`src/rtl/video_pattern_stage.sv`:
```
// video_pattern_stage: per-pixel pattern source / overlay between the video source mux and the HDMI encoder.
// Latency: LATENCY enabled cycles for rgb, blanking and syncs alike; mode_o is not delayed.
// Backpressure: none; cen_i=0 freezes every register (video clock enable, no ready path).
// Ports: clk_i, rst_n_i (async active-low); cen_i clock enable; mode_i requested mode (0 pass,
//   1 solid, 2 bars, 3 box), taken only on a Vblank rising edge; vid_rgb_i/vh_blank_i/dvh_sync_i
//   video in; vid_rgb_o/vh_blank_o/dvh_sync_o delayed video out; mode_o mode currently in effect.
// Build option: define VIDEO_PATTERN_BOX_EN to include the mode-3 moving inverted box overlay;
//   without it mode 3 passes video through unchanged (mode_o still reports 3).
module video_pattern_stage #(
  parameter int          H_ACTIVE  = 1280,
  parameter int          V_ACTIVE  = 720,
  parameter int          LATENCY   = 2,
  parameter logic [23:0] SOLID_RGB = 24'hD0_10_80,
  parameter int          BOX_SIZE  = 64,
  parameter int          BOX_STEP  = 4,
  parameter int          BOX_Y     = 328
) (
  input  logic        clk_i,
  input  logic        rst_n_i,
  input  logic        cen_i,
  input  logic [1:0]  mode_i,
  input  logic [23:0] vid_rgb_i,
  input  logic [1:0]  vh_blank_i,
  input  logic [2:0]  dvh_sync_i,
  output logic [23:0] vid_rgb_o,
  output logic [1:0]  vh_blank_o,
  output logic [2:0]  dvh_sync_o,
  output logic [1:0]  mode_o
);

  localparam int BAR_W = H_ACTIVE / 8;
  localparam int PXW   = (BAR_W > 1) ? $clog2(BAR_W) : 1;
  localparam int HW    = $clog2(H_ACTIVE);
  localparam int VW    = $clog2(V_ACTIVE + 1) + 1;
  localparam int BXW   = $clog2(H_ACTIVE + 1);

  localparam bit CFG_OK = (H_ACTIVE % 8 == 0) && (H_ACTIVE >= 8) && (LATENCY >= 1) &&
                          (BOX_SIZE <= H_ACTIVE) && (BOX_Y + BOX_SIZE <= V_ACTIVE) &&
                          (BOX_STEP >= 0);

  generate
    if (!CFG_OK) begin : g_cfg_err
      $error("video_pattern_stage: illegal parameter combination");
    end
  endgenerate

  typedef struct packed {
    logic [23:0] rgb;
    logic [1:0]  blank;
    logic [2:0]  sync;
  } pix_t;

  logic hb, vb, active, frame_edge;
  assign hb     = vh_blank_i[0];
  assign vb     = vh_blank_i[1];
  assign active = (vh_blank_i == 2'b00);

  logic [PXW-1:0] bar_px_q, bar_px_d;
  logic [2:0]     bar_idx_q, bar_idx_d;
  logic           vb_prev_q, vb_prev_d;
  logic [1:0]     mode_q, mode_d;
  logic [23:0]    bar_rgb, px_rgb;
  pix_t           pipe_q [LATENCY];
  pix_t           pipe_d [LATENCY];

  assign frame_edge = vb && !vb_prev_q;

  // Stage 0: bar counters, frame edge and mode register.
  always_comb begin
    bar_px_d  = bar_px_q;
    bar_idx_d = bar_idx_q;
    if (hb) begin
      bar_px_d  = '0;
      bar_idx_d = '0;
    end else if (bar_px_q == PXW'(BAR_W - 1)) begin
      bar_px_d  = '0;
      // Overlong lines stay on the last bar instead of wrapping.
      bar_idx_d = (bar_idx_q == 3'd7) ? bar_idx_q : bar_idx_q + 3'd1;
    end else begin
      bar_px_d  = bar_px_q + PXW'(1);
    end
    vb_prev_d = vb;
    mode_d    = frame_edge ? mode_i : mode_q;
  end

`ifdef VIDEO_PATTERN_BOX_EN
  logic [HW-1:0]  h_cnt_q, h_cnt_d;
  logic [VW-1:0]  v_cnt_q, v_cnt_d;
  logic           hb_prev_q, hb_prev_d;
  logic [BXW-1:0] box_x_q, box_x_d;
  logic           in_box;

  always_comb begin
    h_cnt_d = hb ? '0 : ((h_cnt_q == HW'(H_ACTIVE - 1)) ? h_cnt_q : h_cnt_q + HW'(1));
    // Vblank clear wins over the Hblank-edge increment in the same cycle.
    if (vb)
      v_cnt_d = '0;
    else if (hb && !hb_prev_q)
      v_cnt_d = (v_cnt_q == '1) ? v_cnt_q : v_cnt_q + VW'(1);
    else
      v_cnt_d = v_cnt_q;
    hb_prev_d = hb;
    box_x_d   = box_x_q;
    if (frame_edge)
      box_x_d = (int'(box_x_q) + BOX_SIZE + BOX_STEP > H_ACTIVE) ? '0 : box_x_q + BXW'(BOX_STEP);
  end

  assign in_box = (int'(h_cnt_q) >= int'(box_x_q)) && (int'(h_cnt_q) < int'(box_x_q) + BOX_SIZE) &&
                  (int'(v_cnt_q) >= BOX_Y) && (int'(v_cnt_q) < BOX_Y + BOX_SIZE);

  always_ff @(posedge clk_i or negedge rst_n_i) begin
    if (!rst_n_i) begin
      h_cnt_q   <= '0;
      v_cnt_q   <= '0;
      hb_prev_q <= 1'b0;
      box_x_q   <= '0;
    end else if (cen_i) begin
      h_cnt_q   <= h_cnt_d;
      v_cnt_q   <= v_cnt_d;
      hb_prev_q <= hb_prev_d;
      box_x_q   <= box_x_d;
    end
  end
`endif

  always_comb begin
    bar_rgb = 24'h000000;
    case (bar_idx_q)
      3'd0:    bar_rgb = 24'hFFFFFF;
      3'd1:    bar_rgb = 24'hFFFF00;
      3'd2:    bar_rgb = 24'h00FFFF;
      3'd3:    bar_rgb = 24'h00FF00;
      3'd4:    bar_rgb = 24'hFF00FF;
      3'd5:    bar_rgb = 24'hFF0000;
      3'd6:    bar_rgb = 24'h0000FF;
      default: bar_rgb = 24'h000000;
    endcase
  end

  // Stage 1 pixel function; counters are used before this cycle's update.
  always_comb begin
    px_rgb = vid_rgb_i;
    case (mode_q)
      2'd1:    px_rgb = active ? SOLID_RGB : 24'h000000;
      2'd2:    px_rgb = active ? bar_rgb : 24'h000000;
`ifdef VIDEO_PATTERN_BOX_EN
      2'd3:    px_rgb = (active && in_box) ? ~vid_rgb_i : vid_rgb_i;
`endif
      default: px_rgb = vid_rgb_i;
    endcase
  end

  always_comb begin
    pipe_d[0] = '{rgb: px_rgb, blank: vh_blank_i, sync: dvh_sync_i};
    for (int i = 1; i < LATENCY; i++)
      pipe_d[i] = pipe_q[i-1];
  end

  always_ff @(posedge clk_i or negedge rst_n_i) begin
    if (!rst_n_i) begin
      bar_px_q  <= '0;
      bar_idx_q <= '0;
      vb_prev_q <= 1'b0;
      mode_q    <= 2'd0;
      for (int i = 0; i < LATENCY; i++)
        pipe_q[i] <= '0;
    end else if (cen_i) begin
      bar_px_q  <= bar_px_d;
      bar_idx_q <= bar_idx_d;
      vb_prev_q <= vb_prev_d;
      mode_q    <= mode_d;
      pipe_q    <= pipe_d;
    end
  end

  assign vid_rgb_o  = pipe_q[LATENCY-1].rgb;
  assign vh_blank_o = pipe_q[LATENCY-1].blank;
  assign dvh_sync_o = pipe_q[LATENCY-1].sync;
  assign mode_o     = mode_q;

endmodule

```
`config.mk`:
```
export PLATFORM = asap7
export DESIGN_NAME = video_pattern_stage
export DESIGN_NICKNAME = d
export VERILOG_FILES = /design/src/rtl/video_pattern_stage.sv
export SDC_FILE = /design/constraint.sdc
export NUM_CORES = 1
export LEC_CHECK = 0
export BUFFER_PORTS_ARGS = -buffer_cell BUFx3_ASAP7_75t_R
export CORE_UTILIZATION = 45
export CORNER = TC
export CTS_BUF_LIST = BUFx4_ASAP7_75t_R BUFx8_ASAP7_75t_R BUFx16f_ASAP7_75t_R
export DETAILED_ROUTE_END_ITERATION = 12
export PLACE_DENSITY = 0.65
export SLEW_MARGIN = 10
export SYNTH_ARGS = -nofsm -noshare
export SYNTH_HDL_FRONTEND = slang
export SYNTH_SLANG_ARGS = --single-unit
```
`constraint.sdc`:
```
# times in ps, capacitances in fF
create_clock -name clk_i -period 535 [get_ports clk_i]
set_input_delay 80.25 -clock clk_i [delete_from_list [all_inputs] [get_ports clk_i]]
set_output_delay 80.25 -clock clk_i [all_outputs]
set_load 1 [all_outputs]
```
==> flow_metrics.tcl, run 1 <==
set metrics [dict create \
    setup_violations 0 \
    placed_area_um2 58.1 \
    final-seq-area_um2 26.9 \
    cp.required_ps 578 \
    clk_latency_ps 62 \
    placementRows 38 \
    vias_per_cell 6.22 \
    end_kind "flip-flop" \
    clock_skew_ps 3.69 \
    drive_gt1_frac 0.276 \
    firstDrtPassIters 3 \
    timing.final.crit_share 0.508 \
    maxCapViolations 0 \
    finalHoldViolCount 0 \
    fill_cells 604 \
    ios 65 \
    vdd_drop_max_v 0.00218 \
    portBuffers 64 \
    fp.dieH_um 12.4 \
    fin_crit_ps 272 \
    dieArea_um2 153 \
    layout.nets 471 \
    synth_warnings 1 \
    totalWireLength_um 875 \
    hp-class "input port to flip-flop" \
    worst_ep_arrival_time_ps 315 \
    yosysSeqAreaShare 0.557 \
    tightestPinTransition_ps 229 \
    ys_types 25 \
    ys_ff_latch 71 \
    grt_util_all_layers 0.0740 \
    ant_nets 0 \
    grt_pass1_wl_um 1440 \
    critPathLaunch "cen_i" \
    rsz0062_at_grt "no" \
    postCtsSetupBuffers 0 \
    synth_top_cell_area_share 0.557 \
    syn_area_um2 48.3 \
    syn-mean-instance-area_um2 0.157 \
    powerDensity_nw_per_um2 6540 \
    routabilityCongestion 0.514 \
    yosysTopAreaCell "DFFASRHQNx1" \
    regToRegStartpoint "bar_px_q[3]" \
    dp_hpwl_um 605 \
    dr.first_iter.drc_count 121 \
    whs_ps 34.9 \
    core_um2 106 \
    antennaDiodeCount 0 \
    netlist_top_cells_area "DFFASRHQNx1 56%, NAND2x1 10%, OA21x2 7.6%, AOI22x1 7.2%, INVx1 3.9%" \
    crit_chain "BUFx3 -> INVx2 -> BUFx3 -> AO21x1 -> AO21x1" \
    cpMaxStageDelayCell "BUFx3" \
    drc 0 \
    vias 3202 \
    wl_per_cell_um 1.70 \
    fmax_mhz 3680 \
    fin_tns_setup_ps 0 \
    die_w_um 12.4 \
    cts-root-buf "BUFx4" \
    multi_input_area_um2 18.2 \
    cts_made_buffers 9 \
    maxSlewHeadroom 0.284 \
    cts_tree "built" \
    status "finished clean" \
    holdCritStartpoint "dvh_sync_i[1]" \
    area_growth_pct 23.2 \
    post-route-util 0.562 \
    h-tree-depth 3 \
    power_leakage_nw 36.1 \
    cpPeakStageDelay_ps 71 \
    path_class "input port to flip-flop" \
    grt_max_degree 72 \
    numPlacedInstances 502 \
    layoutNonFillerInstCount 515 \
    cts.repair.resized 0 \
    grt_overflow 0 \
    report.final.slew_viol_count 0 \
    cp_max_fo 57 \
    final_area_um2 59.5 \
    synthCells 308 \
    grt_pass1_vias 3007 \
    async_flop_share 1.00 \
    clkTransAtPathRegs_ps 21 \
    cts_buffer_depth 2 \
    cts_hold_buf 0 \
    synth_flop_cell "DFFASRHQNx1" \
    start_kind "input port" \
    start_util 0.456 \
    cts_sinks 71 \
]
## critical path: cells and delay by family
family	cells	cell delay, ps
buffers and inverters	3	178
AOI/OAI and AO/OA	2	50
## kinds of logic (layout without fill, tap and decap cells)
family,after synthesis,after routing,share of synthesized area
AOI/OAI and AO/OA,88,88,0.210
and+or+nand+nor,86,86,0.162
DFF,71,71,0.557
buffers and inverters,61,122,0.0661
other,1,71,0.000906
xor gates and xnor gates,1,1,0.00332
## final timing paths
kind                            endpoint  slack [ps]  cells after the start
max in group asynchronous    bar_px_q[4]         426                      1
min reg2reg                   pipe_d[16]          58                      1
max reg2reg                 bar_idx_q[1]         267                      4
min in group asynchronous  dvh_sync_o[1]          50                      1
min                            pipe_d[1]          35                      2
max                          bar_px_q[1]         263                      5
## layer usage
metal	wire length (um)	vias up	part of all wire	track usage
M1	-	1201	-	-
M2	340	1796	0.39	0.178
M3	412	153	0.47	0.132
M4	76	52	0.087	0.0218
M5	45	0	0.051	0.0370
M6	0	0	0	0
M7	0	-	0	0
## cell type report
type / count / area share
Sequential cell: 71 / 0.452
Multi-Input combinational cell: 175 / 0.305
Timing Repair Buffer: 66 / 0.0970
Tie cell: 71 / 0.0522
Tap cell: 76 / 0.0372
Inverter: 43 / 0.0319
Clock buffer: 12 / 0.0230
Clock inverter: 1 / 0.00123
## stage by stage
stage                     power, W  setup WS (ps)
after global routing      0.000405            249
after floorplan           0.000262            271
after global placement    0.000295            199
after CTS                 0.000393            260
after detailed placement  0.000297            195
final                     0.000389            263
## power by group
part	internal (W)	leakage [nW]	switching (W)
clock	0.0000467	1.75	0.0000508
sequential	0.000164	12.5	0.0000182
combinational	0.0000522	21.9	0.0000575
total	0.000263	36.1	0.000126
## synth_stat cells (2+ instances only)
library cell,count
OR5x1,2
AND3x1,3
NOR3x1,2
AND4x1,5
AO221x1,2
AOI211x1,2
OAI21x1,2
AOI21x1,2
AO21x1,17
OR3x1,3
DFFASRHQNx1,71
NAND2x1,55
OR4x1,3
AOI22x1,24
BUFx2,18
AND2x2,2
INVx1,43
OA21x2,36
NOR2x1,10
## registers in the layout, indices dropped and copies added, names as in the netlist
register and count:
pipe_d 28, vid_rgb_o 24, bar_px_q 8, bar_idx_q 3, dvh_sync_o 3, mode_o 2
vh_blank_o 2, vb_prev_q 1
## cell usage in the layout (no fill, tap or decap)
cell and count:
AO21x1 17, INVx1 42, INVx3 1, DFFASRHQNx1 71
AND3x1 3, AO221x1 2, OA211x2 1, OR5x1 2
AND4x1 5, OR3x1 3, AOI22x1 24, BUFx4 10
OAI21x1 2, OAI22x1 1, BUFx8 2, AOI211x1 2
OA21x2 36, OR2x2 1, AND2x2 2, INVx2 1
AOI21x1 2, NOR2x1 10, OR4x1 3, XNOR2x2 1
NAND2x1 55, AO32x1 1, BUFx3 66, NOR3x1 2
TIEHIx1 71
No activity file was read; power rests on OpenSTA's default activity.
==> run 2, diff against run 1 <==
==> constraint.sdc (replaced) <==
# times in ps, capacitances in fF
create_clock -name clk_i -period 280 [get_ports clk_i]
set_input_delay 42 -clock clk_i [delete_from_list [all_inputs] [get_ports clk_i]]
set_output_delay 42 -clock clk_i [all_outputs]
set_load 1 [all_outputs]
==> flow_metrics.tcl, run 2 (synthesis gave the netlist of run 1 again) <==
set metrics [dict create \
    status "finished clean" \
    maxCapViolations 0 \
    ant_nets 0 \
    crit_chain "OR5x1 -> OR5x1 -> AO21x1 -> AO221x1" \
    hp-class "input port to flip-flop" \
    sw_frac_of_total 0.330 \
    drive_gt1_frac 0.332 \
    numPlacedInstances 509 \
    layoutNonFillerInstCount 552 \
    critPathMostFrequentCell "OR5x1" \
    portBuffers 64 \
    rsz0062_at_grt "no" \
    tightestPinTransition_ps 95.1 \
    start_kind "flip-flop" \
    grt_util_all_layers 0.0751 \
    rr_worst_depth 4 \
    fin_crit_ps 262 \
    cp_max_fo 6 \
    die_w_um 12.4 \
    finalHoldViolCount 0 \
    fin_tns_setup_ps 0 \
    vdd_drop_max_v 0.00411 \
    totalWireLength_um 899 \
    grt_pass1_wl_um 1460 \
    dp_hpwl_um 610 \
    clock_power_share 0.249 \
    worst_path_dominant_cell_family "simple AND/OR/NAND/NOR gates" \
    routabilityCongestion 0.518 \
    final-seq-area_um2 26.9 \
    grt_pass1_vias 3174 \
    largest_reg_flops 28 \
    report.final.slew_viol_count 0 \
    power_leakage_nw 39.2 \
    p_switching_w 0.000251 \
    combPwrFrac 0.296 \
    critPathLaunch "bar_px_q[3]" \
    wl_per_cell_um 1.63 \
    grt_overflow 0 \
    path_depth 4 \
    dieArea_um2 153 \
    vias_per_cell 6.15 \
    setup_violations 0 \
    cts_tree "built" \
    worst_ep_arrival_time_ps 320 \
    multi_input_area_um2 18.2 \
    regToRegStartpoint "bar_px_q[3]" \
    cp.required_ps 338 \
    timing.final.crit_share 0.934 \
    mostFrequentLayoutCells "71 x DFFASRHQNx1, 71 x TIEHIx1, 69 x BUFx3, 55 x NAND2x1, 42 x INVx1" \
    cts-root-buf "BUFx4" \
    ios 65 \
    cts_sinks 71 \
    r2r-end "bar_idx_q[1]" \
    core_um2 106 \
    cts_made_buffers 9 \
    maxSlewHeadroom 0.703 \
    firstDrtPassIters 2 \
    clock_skew_ps 4.46 \
    placementRows 38 \
    p_seq_frac 0.455 \
    vias 3397 \
    clkTransAtPathRegs_ps 22 \
    layout.nets 505 \
    cpMaxStageDelayCell "DFFASRHQNx1" \
    dr.first_iter.drc_count 114 \
    fill_cells 594 \
    holdCritStartpoint "vid_rgb_i[13]" \
    crit_buf_inv 0 \
    cts_buffer_depth 2 \
    h-tree-depth 3 \
    fmax_mhz 3820 \
    antennaDiodeCount 0 \
    path_class "flip-flop to flip-flop" \
    end_kind "flip-flop" \
    cp-endpoint "bar_idx_q[1]" \
    area_growth_pct 29.2 \
    start_util 0.456 \
    reg2reg_slack_ps 18 \
    grt_max_degree 50 \
    drc 0 \
    clk_latency_ps 63 \
    powerDensity_nw_per_um2 12200 \
    cpPeakStageDelay_ps 79 \
    internal_power_w 0.000509 \
    fp.dieH_um 12.4 \
]
-- run 2: per-stage QoR --
stage                util  worst slack (ps)  instance area, um^2  power [W]  hold slack, ps
finish              0.590              18.4                 62.4   0.000760            2.29
detailed placement  0.557              20.6                 58.9   0.000572            52.1
CTS                 0.583              18.7                 61.7   0.000762          0.0928
global placement    0.557              23.3                 58.9   0.000570            51.8
global route        0.590              13.3                 62.4   0.000787           0.176
floorplan               -              29.9                 51.4   0.000500            20.8
-- run 2: metal layers --
layer	part of all wire	wire length [um]	GRT usage	up-vias
M1	-	-	-	1272
M2	0.37	331	0.164	1889
M3	0.48	431	0.146	188
M4	0.10	93	0.0297	48
M5	0.047	42	0.0316	0
M6	0	0	0	0
M7	0	0	0	-
-- run 2: repair_timing --
item | 4_1_cts | 5_1_grt
endpoints found under the setup margin | 0 | 0
setup buffers | 0 | 0
hold buffers | 17 | 10
gates resized for setup | 0 | 0
endpoints found under the hold margin | 37 | 10
-- run 2: power groups by stage --
stage          logic (W)  clock network, W  registers (W)
4_1_cts         0.000224          0.000192       0.000346
2_1_floorplan   0.000149                 0       0.000351
6_report        0.000225          0.000189       0.000346
3_5_place_dp    0.000219                 0       0.000354
5_1_grt         0.000237          0.000200       0.000349
3_3_place_gp    0.000217                 0       0.000353
-- run 2: area by class of cell --
cell class	instances	area share
clock buffer	12	0.0208
clock inverter	4	0.00397
inverter	43	0.0304
multi-input combinational	175	0.291
sequential	71	0.431
tap	76	0.0355
tie	71	0.0498
timing repair buffer	100	0.138
-- run 2: worst min-delay path, stage by stage --
cell     delay [ps]
BUFx3            14
NAND2x1          12
AOI22x1          11
-- run 2: worst min-delay path by stage --
stage | endpoint | cells past startpoint
2_1_floorplan | bar_idx_q[0] | 0
3_3_place_gp | dvh_sync_o[1] | 1
3_5_place_dp | dvh_sync_o[0] | 1
4_1_cts | pipe_d[26] | 3
5_1_grt | pipe_d[6] | 3
6_report | pipe_d[18] | 3
==> run 3, diff against run 2 <==
==> constraint.sdc (replaced) <==
# times in ps, capacitances in fF
create_clock -name clk_i -period 310 [get_ports clk_i]
set_input_delay 46.5 -clock clk_i [delete_from_list [all_inputs] [get_ports clk_i]]
set_output_delay 46.5 -clock clk_i [all_outputs]
set_load 1 [all_outputs]
==> flow_metrics.tcl, run 3 (synthesis gave the netlist of run 1 again) <==
set metrics [dict create \
    fmax_mhz 3820 \
    layoutNonFillerInstCount 525 \
    internal_power_w 0.000477 \
    wl_per_cell_um 1.63 \
    placementRows 38 \
    portBuffers 64 \
    final_area_um2 60.6 \
    placed_area_um2 58.3 \
    cts_made_buffers 9 \
    drive_gt1_frac 0.292 \
    cp_max_fo 6 \
    tightestPinTransition_ps 224 \
    rsz0062_at_grt "no" \
    p_seq_frac 0.448 \
    powerDensity_nw_per_um2 11600 \
    postCtsSetupBuffers 0 \
    clock_skew_ps 3.26 \
    start_kind "flip-flop" \
    cts-root-buf "BUFx4" \
    path_class "flip-flop to flip-flop" \
    hp-class "input port to flip-flop" \
    end_kind "flip-flop" \
    dr.first_iter.drc_count 68 \
    maxCapViolations 0 \
    grt_pass1_wl_um 1400 \
    largest_reg_flops 28 \
    antennaDiodeCount 0 \
    sw_frac_of_total 0.319 \
    vias 3196 \
    p_switching_w 0.000224 \
    maxSlewHeadroom 0.301 \
    firstDrtPassIters 4 \
    status "finished clean" \
    core_um2 106 \
    cts_sinks 71 \
    grt_pass1_vias 3108 \
    fill_cells 564 \
    fp.dieH_um 12.4 \
    clk_latency_ps 62 \
    finalHoldViolCount 0 \
    cts_buffer_depth 2 \
    power_leakage_nw 37.4 \
    vias_per_cell 6.09 \
    report.final.slew_viol_count 0 \
    vdd_drop_max_v 0.00470 \
    combPwrFrac 0.273 \
    total_power_w 0.000701 \
    grt_max_degree 72 \
    drc 0 \
    mostFrequentLayoutCells "71 x DFFASRHQNx1, 71 x TIEHIx1, 65 x BUFx3, 55 x NAND2x1, 42 x INVx1" \
    ant_nets 0 \
    fin_tns_setup_ps 0 \
    clkTransAtPathRegs_ps 22 \
    numPlacedInstances 503 \
    clock_power_share 0.279 \
    worst_ep_arrival_time_ps 319 \
    layout.nets 478 \
    routabilityCongestion 0.517 \
    start_util 0.456 \
    totalWireLength_um 858 \
    grt_util_all_layers 0.0714 \
    die_w_um 12.4 \
    ios 65 \
    dieArea_um2 153 \
    cp.required_ps 367 \
    dp_hpwl_um 582 \
    cts_tree "built" \
    grt_overflow 0 \
    h-tree-depth 3 \
    area_growth_pct 25.4 \
    timing.final.crit_share 0.845 \
    setup_violations 0 \
    fin_crit_ps 262 \
]
==> run 3: cell count changes in the layout (fill, tap and decap cells not counted), sizes merged <==
cell / previous run / this run
BUF: 112 / 87
INV: 47 / 45
==> run 3: worst paths after layout <==
path,start,endpoint,slack [ps],depth (start not counted)
setup / recovery,bar_px_q[3],bar_idx_q[1],48,4
hold / removal,vid_rgb_i[21],pipe_d[26],5,3
setup reg to reg,bar_px_q[3],bar_idx_q[1],48,4
hold reg to reg,pipe_d[10],pipe_d[10],58,1
max in group asynchronous,rst_n_i,pipe_d[23],239,1
min in group asynchronous,rst_n_i,dvh_sync_o[1],19,1
==> run 3: per-stage QoR <==
| step | util | worst slack, ps | hold slack (ps) |
|---|---|---|---|
| 5_1_grt | 0.572 | 42.6 | 1.26 |
| 2_1_floorplan | - | 59.9 | 25.3 |
| 4_1_cts | 0.571 | 48.9 | 0.613 |
| 3_3_place_gp | 0.551 | 53.8 | 58.7 |
| 3_5_place_dp | 0.551 | 51.3 | 59.0 |
| 6_report | 0.572 | 48.0 | 4.96 |
==> run 3: what timing repair did <==
item	4_1_cts	5_1_grt
resized for setup	0	0
endpoints found under the hold margin	4	2
hold buffers	4	2
==> run 3: power groups by stage <==
stage / sequential (W) / combinational [W] / clock, W
6_report: 0.000314 / 0.000191 / 0.000196
5_1_grt: 0.000316 / 0.000203 / 0.000209
4_1_cts: 0.000314 / 0.000193 / 0.000200
3_5_place_dp: 0.000321 / 0.000191 / 0
3_3_place_gp: 0.000320 / 0.000190 / 0
2_1_floorplan: 0.000317 / 0.000135 / 0
==> run 3: cell type report <==
cell class                 count  area, um^2  area share
timing repair buffer          73        6.42       0.106
tie                           71        3.11      0.0513
inverter                      43        1.90      0.0313
clock inverter                 2       0.146     0.00241
multi-input combinational    175        18.2       0.300
sequential                    71        26.9       0.444
clock buffer                  14        1.72      0.0284
tap                           76        2.22      0.0366
==> run 3: layer usage <==
layer	routed length, um	part of all wire	up-vias	track usage
M1	-	-	1218	-
M3	386	0.45	166	0.131
M5	45	0.052	0	0.0384
M7	0	0	-	0
M2	346	0.40	1764	0.163
M4	80	0.093	48	0.0229
M6	0	0	0	0
==> run 3: worst max-delay path: stages (launching register included) <==
cell and delay, ps:
DFFASRHQNx1 78, OR5x1 72, OR5x1 52, AO21x1 24, AO221x1 31
